Note: the PDK is modified. The flow below ran on ASAP7 with modified .lib files, in which the cells' delays, pin capacitances and power were randomly rescaled. The results are therefore not those of the original ASAP7. The other PDK files (.lef, .gds, wire RC) are unchanged.

===== src/rtl/updown_counter4.sv =====
// 4-bit loadable up/down counter with terminal count for cascading.
// Define BCD_MODE_EN to restrict the count range to 0..9 (default 0..15).

module DFlipFlopAResetLow (
  input  logic c,
  input  logic re,
  input  logic d,
  output logic q
);

  always_ff @(posedge c or negedge re) begin
    if (!re) q <= 1'b0;
    else     q <= d;
  end

endmodule

module updown_counter4 (
  input  logic       c,
  input  logic       re,
  input  logic       en,
  input  logic       ld,
  input  logic       up,
  input  logic [3:0] d,
  output logic [3:0] q,
  output logic [3:0] q_,
  output logic       tc
);

`ifdef BCD_MODE_EN
  localparam logic [3:0] MAX = 4'd9;
`else
  localparam logic [3:0] MAX = 4'd15;
`endif

  logic [3:0] q_next;

  // Up from MAX or above wraps to 0, so out-of-range BCD loads recover on the next up-count.
  always_comb begin
    q_next = q;
    if (ld) begin
      q_next = d;
    end else if (en) begin
      if (up) q_next = (q >= MAX) ? 4'd0 : q + 4'd1;
      else    q_next = (q == 4'd0) ? MAX : q - 4'd1;
    end
  end

  for (genvar i = 0; i < 4; i++) begin : g_bit
    DFlipFlopAResetLow u_ff (
      .c  (c),
      .re (re),
      .d  (q_next[i]),
      .q  (q[i])
    );
  end

  assign q_ = ~q;
  assign tc = en & ~ld & ((up & (q == MAX)) | (~up & (q == 4'd0)));

endmodule


===== config.mk =====
export PLATFORM = asap7
export DESIGN_NAME = updown_counter4
export DESIGN_NICKNAME = d
export VERILOG_FILES = /design/src/rtl/updown_counter4.sv
export SDC_FILE = /design/constraint.sdc
export NUM_CORES = 1
export LEC_CHECK = 0
export ABC_AREA = 1
export BUFFER_PORTS_ARGS = -buffer_cell BUFx2_ASAP7_75t_R
export CAP_MARGIN = 20
export CORE_UTILIZATION = 35
export CORNER = TC
export CTS_CLUSTER_SIZE = 40
export DETAILED_ROUTE_END_ITERATION = 8
export GPL_ROUTABILITY_DRIVEN = 0
export HOLD_SLACK_MARGIN = 12.0
export PLACE_DENSITY = 0.71
export SYNTH_ARGS = -nofsm -noshare
export SYNTH_HDL_FRONTEND = slang
export SYNTH_SLANG_ARGS = --single-unit
export TC_NLDM_LIB_FILES = /design/modified/asap7sc7p5t_AO_RVT_TT_nldm_211120.lib /design/modified/asap7sc7p5t_INVBUF_RVT_TT_nldm_220122.lib /design/modified/asap7sc7p5t_OA_RVT_TT_nldm_211120.lib /design/modified/asap7sc7p5t_SIMPLE_RVT_TT_nldm_211120.lib /design/modified/asap7sc7p5t_SEQ_RVT_TT_nldm_220123.lib

===== constraint.sdc =====
# times in ps, capacitances in fF
create_clock -name c -period 150 [get_ports c]
set_input_delay 7.5 -clock c [delete_from_list [all_inputs] [get_ports c]]
set_output_delay 7.5 -clock c [all_outputs]
set_load 10 [all_outputs]

===== asap7_excerpts/config.mk =====
# From asap7/config.mk (excerpt)
# A value set with ?= is a default, which the design's own settings replace.
export DONT_USE_CELLS          = *x1p*_ASAP7* *xp*_ASAP7*
export DONT_USE_CELLS          += SDF* ICG*
export PLACE_DENSITY ?= 0.60
export MIN_ROUTING_LAYER       ?= M2
export MIN_CLK_ROUTING_LAYER   ?= M4
export MAX_ROUTING_LAYER       ?= M7

===== asap7_excerpts/tech.lef =====
# From asap7/lef/asap7_tech_1x_201209.lef (excerpt)
LAYER M2
  TYPE ROUTING ;
  DIRECTION HORIZONTAL ;
  WIDTH 0.018 ;
  PITCH 0.045 0.036 ;
END M2
LAYER M3
  TYPE ROUTING ;
  DIRECTION VERTICAL ;
  PITCH 0.036 ;
  WIDTH 0.018 ;
END M3
LAYER M4
  TYPE ROUTING ;
  DIRECTION HORIZONTAL ;
  PITCH 0.048 ;
  WIDTH 0.024 ;
END M4
LAYER M5
  TYPE ROUTING ;
  DIRECTION VERTICAL ;
  PITCH 0.048 ;
  WIDTH 0.024 ;
END M5
LAYER M6
  TYPE ROUTING ;
  DIRECTION HORIZONTAL ;
  PITCH 0.064 ;
  WIDTH 0.032 ;
END M6
LAYER M7
  TYPE ROUTING ;
  DIRECTION VERTICAL ;
  PITCH 0.064 ;
  WIDTH 0.032 ;
  TYPE ROUTING ;
  DIRECTION VERTICAL ;
END M7
# From asap7/lef/asap7sc7p5t_28_R_1x_220121a.lef (excerpt)
SITE asap7sc7p5t
  CLASS CORE ;
  SIZE 0.054 BY 0.270 ;
END asap7sc7p5t

===== asap7_excerpts/setRC.tcl =====
# From asap7/setRC.tcl (excerpt)
# kohm/um and fF/um, for estimates until the routed wires are extracted.
set_layer_rc -layer M2 -resistance 4.62311E-02 -capacitance 1.84542E-01
set_layer_rc -layer M3 -resistance 3.63251E-02 -capacitance 1.53955E-01
set_layer_rc -layer M4 -resistance 2.03083E-02 -capacitance 1.89434E-01
set_layer_rc -layer M5 -resistance 1.93005E-02 -capacitance 1.71593E-01
set_layer_rc -layer M6 -resistance 1.18619E-02 -capacitance 1.76146E-01
set_layer_rc -layer M7 -resistance 1.25311E-02 -capacitance 1.47030E-01
set_wire_rc -signal -resistance 3.23151E-02 -capacitance 1.73323E-01
set_wire_rc -clock -resistance 5.13971E-02 -capacitance 1.44549E-01

===== asap7_excerpts/modified/cells.lib =====
/* Modified .lib (not the original ASAP7 values) */
/* Excerpt of the modified library that the flow read. It holds, for a selection of cell families,
   the type with the most total area after synthesis of run 1. Some cells of the worst setup path
   after synthesis of run 1 are included. Some of that path's arcs have their delay table, with only
   the index points near the path's slews and loads. Where several tables fit an arc's edges, the
   slowest sets its delay; tables that set no delay on this path are left out. The other tables are
   samples, cut to their first index points. All files have the units and conditions of the first.
   Everything else is left out. */
/* /design/modified/asap7sc7p5t_AO_RVT_TT_nldm_211120.lib (modified) */
library (asap7sc7p5t_AO_RVT_TT_nldm_211120) {
  delay_model : table_lookup;
  capacitive_load_unit (1,ff);
  leakage_power_unit : "1pW";
  time_unit : "1ps";
  voltage_unit : "1V";
  nom_voltage : 0.7;
  lu_table_template (delay_template_7x7_x1) {
    variable_1 : input_net_transition;
    variable_2 : total_output_net_capacitance;
  }
  power_lut_template (power_template_7x7_x1) {
    variable_1 : input_transition_time;
    variable_2 : total_output_net_capacitance;
  }
  cell (AOI21x1_ASAP7_75t_R) {
    area : 0.11664;
    leakage_power () {
      value : 87.6017;
    }
    pin (Y) {
      direction : output;
      function : "(!A1 * !B) + (!A2 * !B)";
      timing () {
        related_pin : "A2";
        timing_sense : negative_unate;
        timing_type : combinational;
        cell_fall (delay_template_7x7_x1) {
          index_1 ("5, 10, 20");
          index_2 ("0.72, 1.44");
          values ( \
            "4.29605, 5.45146", \
            "4.9635, 6.12656", \
            "6.0307, 7.34877" \
          );
        }
      }
      internal_power () {
        related_pin : "B";
        when : "(!A1 * !A2)";
        rise_power (power_template_7x7_x1) {
          index_1 ("5, 10");
          index_2 ("0.36, 0.72, 1.44");
          values ( \
            "0.35512, 0.360646, 0.367388", \
            "0.347077, 0.353949, 0.360167" \
          );
        }
      }
    }
    pin (A1) {
      direction : input;
      capacitance : 0.901141;
    }
    pin (A2) {
      direction : input;
      capacitance : 0.780264;
    }
    pin (B) {
      direction : input;
      capacitance : 0.91884;
    }
  }
}
/* /design/modified/asap7sc7p5t_INVBUF_RVT_TT_nldm_220122.lib (modified) */
library (asap7sc7p5t_INVBUF_RVT_TT_nldm_211120) {
  lu_table_template (delay_template_7x7_x1) {
    variable_1 : input_net_transition;
    variable_2 : total_output_net_capacitance;
  }
  cell (BUFx2_ASAP7_75t_R) {
    area : 0.0729;
    leakage_power () {
      value : 124.148;
    }
    pin (Y) {
      direction : output;
      function : "A";
      timing () {
        related_pin : "A";
        timing_sense : positive_unate;
        timing_type : combinational;
        cell_rise (delay_template_7x7_x1) {
          index_1 ("5, 10, 20");
          index_2 ("1.44, 2.88");
          values ( \
            "17.1391, 20.4947", \
            "18.9382, 22.2233", \
            "22.2077, 25.515" \
          );
        }
      }
    }
    pin (A) {
      direction : input;
      capacitance : 0.416738;
    }
  }
  cell (INVx1_ASAP7_75t_R) {
    area : 0.04374;
    leakage_power () {
      value : 31.2069;
    }
    pin (Y) {
      direction : output;
      function : "!A";
    }
    pin (A) {
      direction : input;
      capacitance : 0.52074;
    }
  }
  cell (INVx2_ASAP7_75t_R) {
    area : 0.05832;
    pin (Y) {
      direction : output;
      function : "!A";
      timing () {
        related_pin : "A";
        timing_sense : negative_unate;
        timing_type : combinational;
        cell_rise (delay_template_7x7_x1) {
          index_1 ("5, 10, 20");
          index_2 ("1.44, 2.88");
          values ( \
            "4.80517, 6.96691", \
            "6.12672, 8.27868", \
            "8.19232, 10.9662" \
          );
        }
      }
    }
    pin (A) {
      direction : input;
      capacitance : 1.00196;
    }
  }
}
/* /design/modified/asap7sc7p5t_SIMPLE_RVT_TT_nldm_211120.lib (modified) */
library (asap7sc7p5t_SIMPLE_RVT_TT_nldm_211120) {
  lu_table_template (delay_template_7x7_x1) {
    variable_1 : input_net_transition;
    variable_2 : total_output_net_capacitance;
  }
  power_lut_template (power_template_7x7_x1) {
    variable_1 : input_transition_time;
    variable_2 : total_output_net_capacitance;
  }
  cell (AND2x4_ASAP7_75t_R) {
    area : 0.1458;
    leakage_power () {
      value : 296.577;
    }
    pin (Y) {
      direction : output;
      function : "(A * B)";
      timing () {
        related_pin : "A";
        timing_sense : positive_unate;
        timing_type : combinational;
        cell_rise (delay_template_7x7_x1) {
          index_1 ("5, 10, 20");
          index_2 ("2.88, 5.76, 11.52");
          values ( \
            "11.2461, 13.366, 17.0689", \
            "11.9607, 14.0848, 17.7877", \
            "13.2984, 15.4141, 19.1217" \
          );
        }
      }
    }
    pin (A) {
      direction : input;
      capacitance : 1.06373;
    }
    pin (B) {
      direction : input;
      capacitance : 1.02587;
    }
  }
  cell (NOR2x1_ASAP7_75t_R) {
    area : 0.08748;
    leakage_power () {
      value : 52.5202;
    }
    pin (Y) {
      direction : output;
      function : "(!A * !B)";
      timing () {
        related_pin : "A";
        timing_sense : negative_unate;
        timing_type : combinational;
        cell_fall (delay_template_7x7_x1) {
          index_1 ("80, 160");
          index_2 ("0.72, 1.44, 2.88");
          values ( \
            "22.0378, 26.4676, 34.0186", \
            "29.7857, 35.8636, 46.138" \
          );
        }
      }
      timing () {
        related_pin : "B";
        timing_sense : negative_unate;
        timing_type : combinational;
        cell_rise (delay_template_7x7_x1) {
          index_1 ("10, 20, 40");
          index_2 ("1.44, 2.88");
          values ( \
            "11.4565, 16.5352", \
            "14.2427, 19.4607", \
            "18.3725, 25.0745" \
          );
        }
      }
    }
    pin (A) {
      direction : input;
      capacitance : 0.791074;
    }
    pin (B) {
      direction : input;
      capacitance : 0.803572;
    }
  }
  cell (OR2x2_ASAP7_75t_R) {
    area : 0.08748;
    leakage_power () {
      value : 118.647;
    }
    pin (Y) {
      direction : output;
      function : "(A) + (B)";
      timing () {
        related_pin : "A";
        timing_sense : positive_unate;
        timing_type : combinational;
        cell_rise (delay_template_7x7_x1) {
          index_1 ("5, 10, 20");
          index_2 ("1.44, 2.88");
          values ( \
            "10.2796, 12.154", \
            "11.2597, 13.143", \
            "13.1306, 14.9895" \
          );
        }
      }
    }
    pin (A) {
      direction : input;
      capacitance : 0.380038;
    }
    pin (B) {
      direction : input;
      capacitance : 0.390573;
    }
  }
  cell (TIEHIx1_ASAP7_75t_R) {
    area : 0.04374;
    leakage_power () {
      value : 0.552405;
    }
    pin (H) {
      direction : output;
      function : "1";
    }
  }
  cell (XOR2x1_ASAP7_75t_R) {
    area : 0.17496;
    leakage_power () {
      value : 148.525;
    }
    pin (Y) {
      direction : output;
      function : "(A * !B) + (!A * B)";
      timing () {
        related_pin : "A";
        timing_sense : positive_unate;
        timing_type : combinational;
        when : "!B";
        cell_rise (delay_template_7x7_x1) {
          index_1 ("20, 40");
          index_2 ("0.72, 1.44");
          values ( \
            "14.8164, 16.8667", \
            "17.9466, 19.9948" \
          );
        }
      }
      internal_power () {
        related_pin : "B";
        when : "!A";
        rise_power (power_template_7x7_x1) {
          index_1 ("5, 10");
          index_2 ("0.72, 1.44, 2.88");
          values ( \
            "0.229834, 0.230105, 0.224635", \
            "0.218623, 0.218784, 0.21653" \
          );
        }
      }
    }
    pin (A) {
      direction : input;
      capacitance : 1.47343;
    }
    pin (B) {
      direction : input;
      capacitance : 1.4769;
    }
  }
}
/* /design/modified/asap7sc7p5t_SEQ_RVT_TT_nldm_220123.lib (modified) */
library (asap7sc7p5t_SEQ_RVT_TT_nldm_220123) {
  lu_table_template (delay_template_7x7) {
    variable_1 : input_net_transition;
    variable_2 : total_output_net_capacitance;
  }
  power_lut_template (passive_power_template_7x1) {
    variable_1 : input_transition_time;
  }
  cell (DFFASRHQNx1_ASAP7_75t_R) {
    area : 0.37908;
    leakage_power () {
      value : 251.043;
    }
    pin (QN) {
      direction : output;
      function : "IQN";
      timing () {
        related_pin : "CLK";
        timing_sense : non_unate;
        timing_type : rising_edge;
        cell_rise (delay_template_7x7) {
          index_1 ("5, 10");
          index_2 ("11.52, 23.04");
          values ( \
            "92.0144, 132.958", \
            "93.5541, 134.497" \
          );
        }
      }
    }
    pin (CLK) {
      direction : input;
      capacitance : 0.444383;
      internal_power () {
        when : "(!D * !RESETN * !SETN * !QN)";
        rise_power (passive_power_template_7x1) {
          index_1 ("5, 10, 20");
          values ( \
            "0.272354, 0.26939, 0.264413" \
          );
        }
      }
    }
    pin (D) {
      direction : input;
      capacitance : 0.539212;
    }
    pin (RESETN) {
      direction : input;
      capacitance : 0.710198;
    }
    pin (SETN) {
      direction : input;
      capacitance : 1.03627;
    }
    ff (IQN,IQNN) {
      clear : "!SETN";
      clocked_on : "CLK";
      next_state : "!D";
      preset : "!RESETN";
    }
  }
}

(results with the modified .lib)
**Word level (Yosys, flattened, before mapping)**

Cells that the tools add are included.

- Mux-type cells: 5
- Reduce and logical (&&, ||, !) cells: 2
- Add/sub/neg operators: 2
- Bitwise operators: 8
- Eq/ne operators: 1
- Magnitude comparators: 1

Operators with widths:

| operator | count |
|---|---|
| $mux W4 | 5 |
| $add A4 B1 Y4 const B | 1 |
| $and A1 B1 Y1 | 4 |
| $eq A4 B4 Y1 const B | 1 |
| $ge A4 B4 Y1 const B | 1 |
| $logic_not A4 Y1 | 1 |
| $not A4 Y4 | 1 |
| $sub A4 B1 Y4 const B | 1 |
| $not A1 Y1 | 2 |
| $reduce_bool A2 Y1 | 1 |
| $or A1 B1 Y1 | 1 |

- Input port bits: 9
- Output and inout bits: 9
- Register bits: 4
- Logic and storage cells: 23

**Depth between registers and ports, before layout**

Gate-level depths: netlist of run 1.

- Word-level depth: 5
- Depth in mapped cells: 6
- Depth with buffers taken out: 5

**Modules after synthesis**

From an unflattened synthesis of run 1, not the netlist that was laid out.

- Cell total of the unflattened synthesis: 51
- Area total of the unflattened synthesis: 6.226 um2

By module, submodules not included:

| module | cells an instance | seq. area each (um2) | area an instance (um2) | times used |
|---|---|---|---|---|
| updown_counter4 | 39 | 0.000 | 4.243 | 1 |
| DFlipFlopAResetLow | 3 | 0.379 | 0.496 | 4 |

**Least setup slack after synthesis of run 1**

Ideal clock, no wire load.

- Kind: register to register
- Start point: reg g_bit[1].u_ff.q
- End point: reg g_bit[1].u_ff.q
- Period minus slack after synthesis: 184.2 ps
- Path buffers: 0
- Arrival: 168.2 ps
- Cell stages (with the launch flop): 6
- Library setup time: 15.9 ps
- Required time: 134.1 ps
- Slack: -34.2 ps
- Cells stage by stage: DFFASRHQNx1 -> NOR2x1 -> NOR2x1 -> XOR2x1 -> AOI21x1 -> INVx2

- Word-level cells in the longest chain between the ends: 5
- Elaborated cells between the ends (all ways): 9
- Those cells by class: add/sub (2); order compare (1); mux (5); reduce/logical (1)

Ends and longest elaborated chain:

| element | RTL line | source |
|---|---|---|
| from (decl) | 8 | `output logic q` |
| from (signal assigned) | 12 | `if (!re) q <= 1'b0;` |
| from (signal assigned) | 13 | `else q <= d;` |
| $sub A4 B1 Y4 (tied with other cells) | 45 | `else q_next = (q == 4'd0) ? MAX : q - 4'd1;` |
| $mux W4 (on tied branches) | 45, 44 |  |
| $mux W4 * | 44 | `if (up) q_next = (q >= MAX) ? 4'd0 : q + 4'd1;` |
| $mux W4 * | 43 | `end else if (en) begin` |
| $mux W4 * | 41 | `if (ld) begin` |

Every way passes the cells marked *; elsewhere a longest branch is shown, timed or not. The select of a mux whose other input is x is not followed.
A chain may end at the register's enable or synchronous reset.

**Final worst setup path of run 1**

- Start point: reg g_bit[0].u_ff.q
- End point: out tc

- Word-level cells in the longest chain between the ends: 4
- Elaborated cells between the ends (all ways): 6
- Those cells by class: eq/ne (1); bitwise (4); reduce/logical (1)

Ends and longest elaborated chain:

| element | RTL line | source |
|---|---|---|
| from (decl) | 8 |  |
| from (signal assigned) | 12 |  |
| from (signal assigned) | 13 |  |
| $eq A4 B4 Y1 or $logic_not A4 Y1 (tied branches) | 59 | `assign tc = en & ~ld & ((up & (q == MAX)) \| (~up & (q == 4'd0)));` |
| $and A1 B1 Y1 | 59 |  |
| $or A1 B1 Y1 * | 59 |  |
| $and A1 B1 Y1 * | 59 |  |
| to (decl) | 27 | `output logic tc` |

Every way passes the cells marked *; elsewhere a longest branch is shown, timed or not.

**The excerpt's cells in the synthesized netlist of run 1**

Cells by type:

| cell type | count | area (um2) |
|---|---|---|
| DFFASRHQNx1 | 4 | 1.516 |
| AOI21x1 | 7 | 0.816 |
| XOR2x1 | 4 | 0.700 |
| INVx1 | 9 | 0.394 |
| BUFx2 | 4 | 0.292 |
| NOR2x1 | 3 | 0.262 |
| INVx2 | 3 | 0.175 |
| AND2x4 | 1 | 0.146 |
| OR2x2 | 1 | 0.087 |
| TIEHIx1 | 1 | 0.044 |
| types not in the excerpt (8) | 11 | 1.473 |
| total | 48 | 5.905 |

**Slew, load and delay along the worst setup path after synthesis of run 1**

Ideal clock, no wire load.

- Kind: register to register
- Launch clock arrival: 0.0 ps

Arcs:

| cell type | timing arc | transitions | input transition (ps) | output load (fF) | cell delay (ps) |
|---|---|---|---|---|---|
| DFFASRHQNx1 | CLK->QN | rise->rise | 0.0 | 13.05 | 95.9 |
| NOR2x1 | A->Y | rise->fall | 109.9 | 1.58 | 30.8 |
| NOR2x1 | B->Y | fall->rise | 32.5 | 1.47 | 17.0 |
| XOR2x1 | A->Y | rise->rise | 21.0 | 0.78 | 15.1 |
| AOI21x1 | A2->Y | rise->fall | 10.8 | 1.00 | 5.5 |
| INVx2 | A->Y | fall->rise | 6.8 | 0.54 | 3.9 |

- Arrival: 168.2 ps
- Required time: 134.1 ps
- Slack: -34.2 ps

(results with the modified .lib)
==> summary by stage, run 1 <==
Run status
The run finished, with violations left. The final reports fail on negative setup slack.

Synth
The synthesized design spends more area on one cell type than any other, namely DFFASRHQNx1_ASAP7_75t_R. Of the post-synthesis cell area, the dominant cell type holds 25.7%. The count of different cell masters after synthesis is 18. The share of the Yosys chip area taken by registers is 25.7%.

The combined area of all synthesized cells is about 5.9 µm². For this run, the number of Yosys warnings is 1. The fraction of synthesized cell area in xor and xnor cells is 11.9%. In this run the mean area of a mapped cell was approximately 0.12 µm².

The cell count after synthesis is between 40 and 50. By area the synthesized netlist is led by DFFASRHQNx1_ASAP7_75t_R (26%), AOI21x1_ASAP7_75t_R (14%), XOR2x1_ASAP7_75t_R (12%), AOI22x1_ASAP7_75t_R (7.4%), INVx1_ASAP7_75t_R (6.7%). The compound-cell area share of the yosys netlist is between 20% and 30%. The simple-gate share of the synthesized area is a little over an eighth. The largest family of logic cells by synthesized area is compound AO/OA/AOI/OAI gates.

After Yosys synthesis, full adders, half adders and majority gates account for 0% of the synthesized area. The total of flip-flops plus latches after synthesis is 4.

Timing
The worst path uses 112% of the clock period. Setup repair after global routing could not meet its margin everywhere. The worst-margin pin slew is roughly 36 ps. The max-slew violation count is 0. Summed over all failing endpoints, the final setup total negative slack is -64.1 ps.

The clock tree skew after final layout is 0.941 ps. Setup slack on the critical path of the routed design comes to -18.1 ps. The upper clock frequency limit is between 5000 and 6000 MHz. The minimum clock period after layout is 168 ps.

The final hold violation count came to 0. The headroom to the max-slew limit is a little under 90%. Setup violations remaining at the end of the flow were counted as 11.

Route
In the final routing, the length of wire on M2 measures around 43 µm. The detail-routed via count per cell is 4.67. The number of iterations in the first detailed-routing pass is 1.

The wire length reported by the detailed router is around 170 µm. The final route contains about 570 vias. The M4 wire length is between 10 and 15 µm. The average wire per standard cell is 1.40 µm.

In this run the remaining antenna-violating nets after routing total 0. The M3 layer wire length in the routed design is ~100 µm. For this run, design rule violations remaining after detail routing come to 0.

The number of DRC violations after detailed-routing iteration 0 is 0.

Global route
Summed over all layers, the global routing overflow is 0. The largest net degree at the start of global routing is 7. Global routing consumed, over all layers together, about 6% of the routing resources. The number of global-route vias before repair came to a little under 600. The wire length of the first global-routing pass is around 250 µm.

Clock tree
The CTS tree is built. The clock tree root buffer cell is BUFx2_ASAP7_75t_R. The number of levels the H-tree was split into is 1. The clock latency at the later pin of the worst-skew pair is 33 ps. The number of clock sinks is 4. The number of buffers between clock root and the deepest sink is 2.

TritonCTS created 3 clock buffers. Clock-pin slew was measured on the worst setup and hold paths at a little over 9 ps.

Final layout
The area growth from synthesis to layout is 103%. Measured on the finished design, the core utilization comes to 78.2%. The number of antenna diodes in the final layout is 0. The flip-flop count of the largest register after layout is 4. The largest registers in the layout are g_bit.u_ff.q (4). The net count of the finished layout is 104. Of the cells placed in the final design, the portion with a size suffix greater than 1 is 65.6%.

The register with the most flip-flops is g_bit.u_ff.q.

Critical path
The worst setup path is launched from a flip-flop. Measured in cells, the most critical reg-to-reg path has a length of 6. STA classifies the critical path endpoint as an output port. The maximum fanout encountered on the critical timing path is 4. For the worst setup path, the data required time is around 140 ps. The startpoint identified for the worst register-to-register timing path is g_bit[0].u_ff.q$_DFFE_PN0P_. In this run the register-to-register setup slack is -6 ps.

The terminus of the critical flop-to-flop path is g_bit[1].u_ff.q$_DFFE_PN0P_. STA puts the critical path data arrival time at ~160 ps. The setup path with the least slack is of type flip-flop to output port.

Floorplan
The floorplan step defined a die boundary enclosing approximately 37 µm². Measured along the x axis, the die boundary spans 6.11 µm. 18 I/O pins were placed.

The initialized floorplan defines 14 standard-cell rows. After floorplanning, the core was sized to cover between 15 and 20 µm². The die extent in y is roughly 6.1 µm. Once the floorplan was initialized, standard cells occupied between 30% and 40% of the core.

Placement
The number of buffers added on ports is 17. The post-DP HPWL is ~90 µm.

Power
Power comes to 0.000236 W. The switching component of the power is 0.0000879 W. The cell-internal power is 0.000148 W. Net switching is 37.3% of the power.

Per report_power, the sequential group accounts for around 15% of the total. The clock network fraction of design power is 14.2%. The leakage power is about 9.5 nW. In this run the power density over the cells is just under 20000 mW/mm². The worst-case IR drop observed on VDD is around 5 mV. Per report_power, the combinational group accounts for between 70% and 80% of the total.

Hold path
The path class of the tightest hold or removal check is input pin to async pin.

Flow run
The number of violations of the max-capacitance limit is 0.
## worst max-delay path, stage by stage, from the launching register on
cell	delay, ps
DFFASRHQNx1_ASAP7_75t_R	61
OR2x2_ASAP7_75t_R	17
AOI21x1_ASAP7_75t_R	7
AND4x2_ASAP7_75t_R	21
BUFx12f_ASAP7_75t_R	19
## stage by stage
stage,area [µm²],cells,worst slack [ps],hold WS [ps]
global placement,7.98,95,2.01,4.91
floorplan,6.36,51,-34.2,-11.3
finish,12.0,121,-18.1,17.4
global route,12.0,121,-21.9,17.4
detailed placement,7.98,95,-0.0869,5.15
CTS,11.5,118,-15.2,14.8
## layout by cell type, fill, tap and decap left out, types with 2 or more instances in the layout
cell | synthesis | final
INVx2_ASAP7_75t_R | 3 | 3
AOI21x1_ASAP7_75t_R | 7 | 7
BUFx12f_ASAP7_75t_R | 0 | 9
TIEHIx1_ASAP7_75t_R | 1 | 4
INVx3_ASAP7_75t_R | 0 | 2
NOR2x1_ASAP7_75t_R | 3 | 2
DFFASRHQNx1_ASAP7_75t_R | 4 | 4
INVx1_ASAP7_75t_R | 9 | 6
XOR2x1_ASAP7_75t_R | 4 | 4
BUFx3_ASAP7_75t_R | 0 | 12
BUFx2_ASAP7_75t_R | 4 | 25
AOI22x1_ASAP7_75t_R | 3 | 3
BUFx6f_ASAP7_75t_R | 2 | 2
## power groups by stage
stage               Combinational (W)  Clock [W]  Sequential [W]
finish                       0.000167  0.0000335       0.0000357
global route                 0.000171  0.0000345       0.0000359
CTS                          0.000154  0.0000332       0.0000358
detailed placement          0.0000985          0       0.0000368
global placement            0.0000985          0       0.0000365
floorplan                   0.0000712          0       0.0000526
## timing repair
action | in CTS | in global routing
endpoints found under the hold margin | 8 | 0
gates cloned | 0 | 0
setup endpoints to repair | 9 | 12
pin swaps | 2 | 1
resized for setup | 42 | 6
setup buffers | 6 | 4
hold buffers | 14 | 0
## layer usage
metal  share of wire, %  up-vias  global-route usage [%]
M7                    0        -                       0
M6                    0        0                       0
M5                  7.6        0                    4.37
M4                  6.5       12                    1.53
M3                   60       29                    14.5
M2                   25      299                    8.35
M1                    -      225                       -
## logic make-up (layout without fill, tap and decap cells)
| kind of cell | Yosys count | count (layout) |
|---|---|---|
| compound gates | 13 | 13 |
| other cells | 1 | 4 |
| xor+xnor | 4 | 4 |
| flops | 4 | 4 |
| buf+inv | 18 | 60 |
| simple gates | 8 | 8 |
## cells in the mapped netlist, drive strengths merged
| master | n |
|---|---|
| AO31 | 1 |
| AND2 | 2 |
| AO22 | 1 |
| OR3 | 1 |
| BUF | 6 |
| AOI22 | 3 |
| DFFASRHQN | 4 |
| XOR2 | 4 |
| TIEHI | 1 |
| AOI21 | 7 |
| OR2 | 1 |
| AO21 | 1 |
| NOR2 | 3 |
| AND4 | 1 |
| INV | 12 |
## layout make-up
class	count	area [µm²]
clock buffers	3	0.219
fillers	66	3.34
inverters	12	0.671
multi-input cells	25	3.27
flip-flops and latches	4	1.52
well taps	28	0.816
tie cells	4	0.175
repair buffers	45	5.31
## how the worst max path moves through the flow
stage,startpoint,to,slack [ps],depth (start not counted)
4_1_cts,g_bit[1].u_ff.q$_DFFE_PN0P_,tc,-15,4
3_5_place_dp,g_bit[0].u_ff.q$_DFFE_PN0P_,tc,-0.09,4
2_1_floorplan,g_bit[1].u_ff.q$_DFFE_PN0P_,g_bit[1].u_ff.q$_DFFE_PN0P_,-34,5
6_report,g_bit[0].u_ff.q$_DFFE_PN0P_,tc,-18,4
3_3_place_gp,g_bit[0].u_ff.q$_DFFE_PN0P_,tc,2,4
5_1_grt,g_bit[0].u_ff.q$_DFFE_PN0P_,tc,-22,4
No activity file was read; power rests on OpenSTA's default activity.
==> run 2, diff against run 1 <==
- ABC_AREA: 1 -> not set
- CORE_AREA: not set -> 1 1 5.1 5.3
- CORE_UTILIZATION: 35 -> not set
- CTS_CLUSTER_DIAMETER: not set -> 15
- DIE_AREA: not set -> 0 0 6.1 6.3
- PLACE_DENSITY: 0.71 -> 0.69
(results with the modified .lib)
==> run 2 against run 1 <==
Effect of this change: the flow still finishes with violations (negative setup slack); clock skew grew 0.15 ps; cell area fell by 10%; clock power decreased by 2%; flip-flop and latch count stayed put; area after synthesis fell by 9.4%; non-clock buffer count shrank 3; power fell by 4.3%; via count fell by 3.4%; global-route usage shrank 1.4 points; critical path depth stayed put; critical path type unchanged; largest cell class unchanged; highest routed layer unchanged.
==> summary by stage, run 2 <==
Timing
Across the routed clock network, the largest skew measured is around 1.1 ps. The setup-violating endpoint count in the final report is 8. The max-slew violation count came to 0. The upper clock frequency limit is 5500 MHz. At the pin with the least slew margin, the transition time is between 50 and 60 ps.

The final hold violation count came to 0. Setup repair after global routing could not meet its margin everywhere. After layout, the minimum clock period comes to 182 ps.

The final period utilization is 121%. Headroom to the max-slew limit came out at between 80 and 90%. The final critical-path setup slack is -31.7 ps.

Floorplan
The total area inside the core boundary comes to about 16 µm². The initial core utilization is 32.6%. The die extent in x is approximately 6.1 µm.

The total number of placement rows is 15. The die extent in y is about 6.3 µm. The number of top-level pins is 18. The die outline area is between 30 and 40 µm².

Critical path
Along the worst path, the maximum fanout reaches 4. The critical path is of the flip-flop to output port type. Among all stages on the critical path, the largest delay is contributed by DFFASRHQNx1_ASAP7_75t_R. The critical path arrival is about 170 ps. The required arrival time at the worst endpoint is 143 ps.

In this run the critical register-to-register path is launched from g_bit[0].u_ff.q$_DFFE_PN0P_. The kind of end point of the critical path is an output port. The critical path startpoint is g_bit[0].u_ff.q$_DFFE_PN0P_. The delay contributed by the slowest stage of the critical path is about 71 ps. Walking the worst path, the cells encountered are INVx6 -> AND4x2 -> OA21x2 -> BUFx6f. The kind of start point of the critical path is a flip-flop.

Route
After detailed routing, the average wire length per cell comes to around 1.1 µm. The first routing iteration left 0 violations. In the routed design, unresolved DRC markers number 0.

The detail route stage leaves a number of antenna-violating nets equal to 0. Detailed routing inserted a total of between 500 and 600 vias. The routed design has between 100 and 150 µm of wire.

The number of iterations in the first detailed-routing pass is 1. Using the TritonRoute via totals, the vias-per-cell ratio works out to around 4.8.

Synth
The library cell with the largest summed area after synthesis is DFFASRHQNx1_ASAP7_75t_R. In the synthesized netlist, the cells that appear most often are BUFx2_ASAP7_75t_R (4), DFFASRHQNx1_ASAP7_75t_R (4), INVx1_ASAP7_75t_R (4). Synthesis produced a netlist whose cell count is 43.

The cell area that synthesis handed to floorplanning was approximately 5.4 µm². The sequential share of the synthesized area is between 20% and 30%. The Yosys warning count is 1. Synthesis inferred 4 register bits. The most common flop cell mapped by yosys is DFFASRHQNx1_ASAP7_75t_R. Sorting the synthesized cells by area gives the leading types as DFFASRHQNx1_ASAP7_75t_R (28%), AND4x2_ASAP7_75t_R (6.5%), XNOR2x2_ASAP7_75t_R (6.0%), XOR2x2_ASAP7_75t_R (6.0%), BUFx2_ASAP7_75t_R (5.4%). The count of different cell masters after synthesis is 23. The fraction of post-synthesis cell area in the top cell type by area is roughly 28%. Counting flops with an async set or reset pin after synthesis yields a share of 100%.

The synthesized area divided by synthesized cell count is 0.124 µm².

Clock tree
Clock tree synthesis found a total of 4 sinks. The CTS tree is built. The clock latency at the later pin of the worst-skew pair is 33 ps. Clock-pin slew was measured on the worst setup and hold paths at ~9 ps.

The TritonCTS buffer count is 3. The number of levels the H-tree was split into is 1. The number of buffers between clock root and the deepest sink is 2.

The clock tree root buffer cell is BUFx2_ASAP7_75t_R.

Placement
The post-DP HPWL is about 95 µm. Before CTS, the worst setup slack after placement is -14.0 ps. The post-placement cell count is a little under 100. During placement, the flow inserted port buffers numbering 17.

Power
In this run the static leakage power is 8.95 nW. Dividing total power by cell area gives a power density of around 21000 mW/mm². IR analysis of the VDD net gives a maximum drop of between 6 and 7 mV.

Global route
The first global-routing pass estimated roughly 210 µm of wire. The M2 routing resource usage after global routing is under 10%. The layer flagged by global routing as most heavily used is M3. Entering global routing, the biggest net connects 8 pins. The total grt overflow is 0. The all-layer global routing usage is between 4 and 5%. For this run, global-route usage on M3 was measured as approximately 9.6%. The number of global-route vias before repair is 534. The global-route M4 utilization is just over 2%.

Final layout
The antenna diode count is 0. The filler cell count in the final layout is 84. In the layout the commonest cells are BUFx2_ASAP7_75t_R (20), BUFx3_ASAP7_75t_R (11), BUFx6f_ASAP7_75t_R (7), BUFx12f_ASAP7_75t_R (5). The ratio of cells with drive above 1 in the final layout is around 75%.

g_bit.u_ff.q holds more flip-flops than any other register. The largest registers in the layout are g_bit.u_ff.q (4). The register with the most flip-flops in the layout has 4 of them. The finished layout holds 114 standard cells, fillers aside. Relative to the synthesized area, the layout overhead comes to 101%.

The final layout contains 95 nets. The most frequent standard cell in the layout excluding fill and tap cells is BUFx2_ASAP7_75t_R.

Hold path
The class of the most critical hold timing path is input pin to async pin.

Flow run
The number of violations of the max-capacitance limit is 0.

Run status
The final reports fail on negative setup slack. The run finished, with violations left.
==> run 2: logic make-up (layout without fill, tap and decap cells) <==
| kind of cell | after synthesis | after routing | share of synthesized area (%) |
|---|---|---|---|
| other cells | 1 | 4 | 0.817 |
| flops | 4 | 4 | 28.3 |
| buf+inv | 13 | 51 | 18.0 |
| xor+xnor | 4 | 4 | 12.0 |
| simple gates | 15 | 15 | 27.2 |
| compound gates | 6 | 6 | 13.6 |
==> run 2: area by class of cell <==
type | instances | area [µm²] | share of cell area, %
repair buffers | 42 | 4.77 | 44.3
multi-input cells | 25 | 2.83 | 26.3
flip-flops and latches | 4 | 1.52 | 14.1
well taps | 30 | 0.875 | 8.13
inverters | 6 | 0.379 | 3.52
clock buffers | 3 | 0.219 | 2.03
tie cells | 4 | 0.175 | 1.63
==> run 2: what timing repair did <==
item,CTS,global route
pin swaps,3,5
resized for setup,29,8
endpoints found under the hold margin,8,0
endpoints found under the setup margin,12,12
hold buffers,9,0
setup buffers,6,3
==> run 2: path summary, 6_finish.rpt <==
kind | to | slack (ps) | cells past startpoint
hold / removal | g_bit[2].u_ff.q$_DFFE_PN0P_ | 15 | 4
min in group c | g_bit[3].u_ff.q$_DFFE_PN0P_ | 15 | 3
setup / recovery | tc | -32 | 4
max in group asynchronous | g_bit[3].u_ff.q$_DFFE_PN0P_ | 121 | 4
hold reg to reg | g_bit[3].u_ff.q$_DFFE_PN0P_ | 92 | 4
setup reg to reg | g_bit[2].u_ff.q$_DFFE_PN0P_ | -26 | 6
==> run 2: routing by layer <==
metal  part of all wire (%)  wire, µm
M5                      6.1         8
M3                       51        67
M7                        0         0
M2                       31        40
M6                        0         0
M4                       11        14
==> run 2: stage by stage <==
stage / util [%] / TNS [ps] / hold slack, ps / total power [W] / area (µm²)
after floorplan: - / -233 / -11.3 / 0.000122 / 5.64
after global placement: 48.9 / -27.7 / 4.94 / 0.000147 / 8.02
after detailed placement: 48.9 / -32.8 / 5.02 / 0.000147 / 8.02
after CTS: 62.6 / -151 / 14.1 / 0.000213 / 10.3
after global routing: 65.6 / -205 / 15.2 / 0.000231 / 10.8
final: 65.6 / -176 / 14.9 / 0.000226 / 10.8
==> run 2: critical path: cells and delay by family, from the launching register on <==
family | cells | cell delay [ps]
flops | 1 | 71
buf+inv | 2 | 31
simple gates | 1 | 19
compound gates | 1 | 19
==> run 2: power breakdown <==
group	switching [W]	total, W	internal, W
Sequential	0.00000534	0.0000385	0.0000331
Clock	0.0000107	0.0000328	0.0000221
Combinational	0.0000638	0.000154	0.0000907
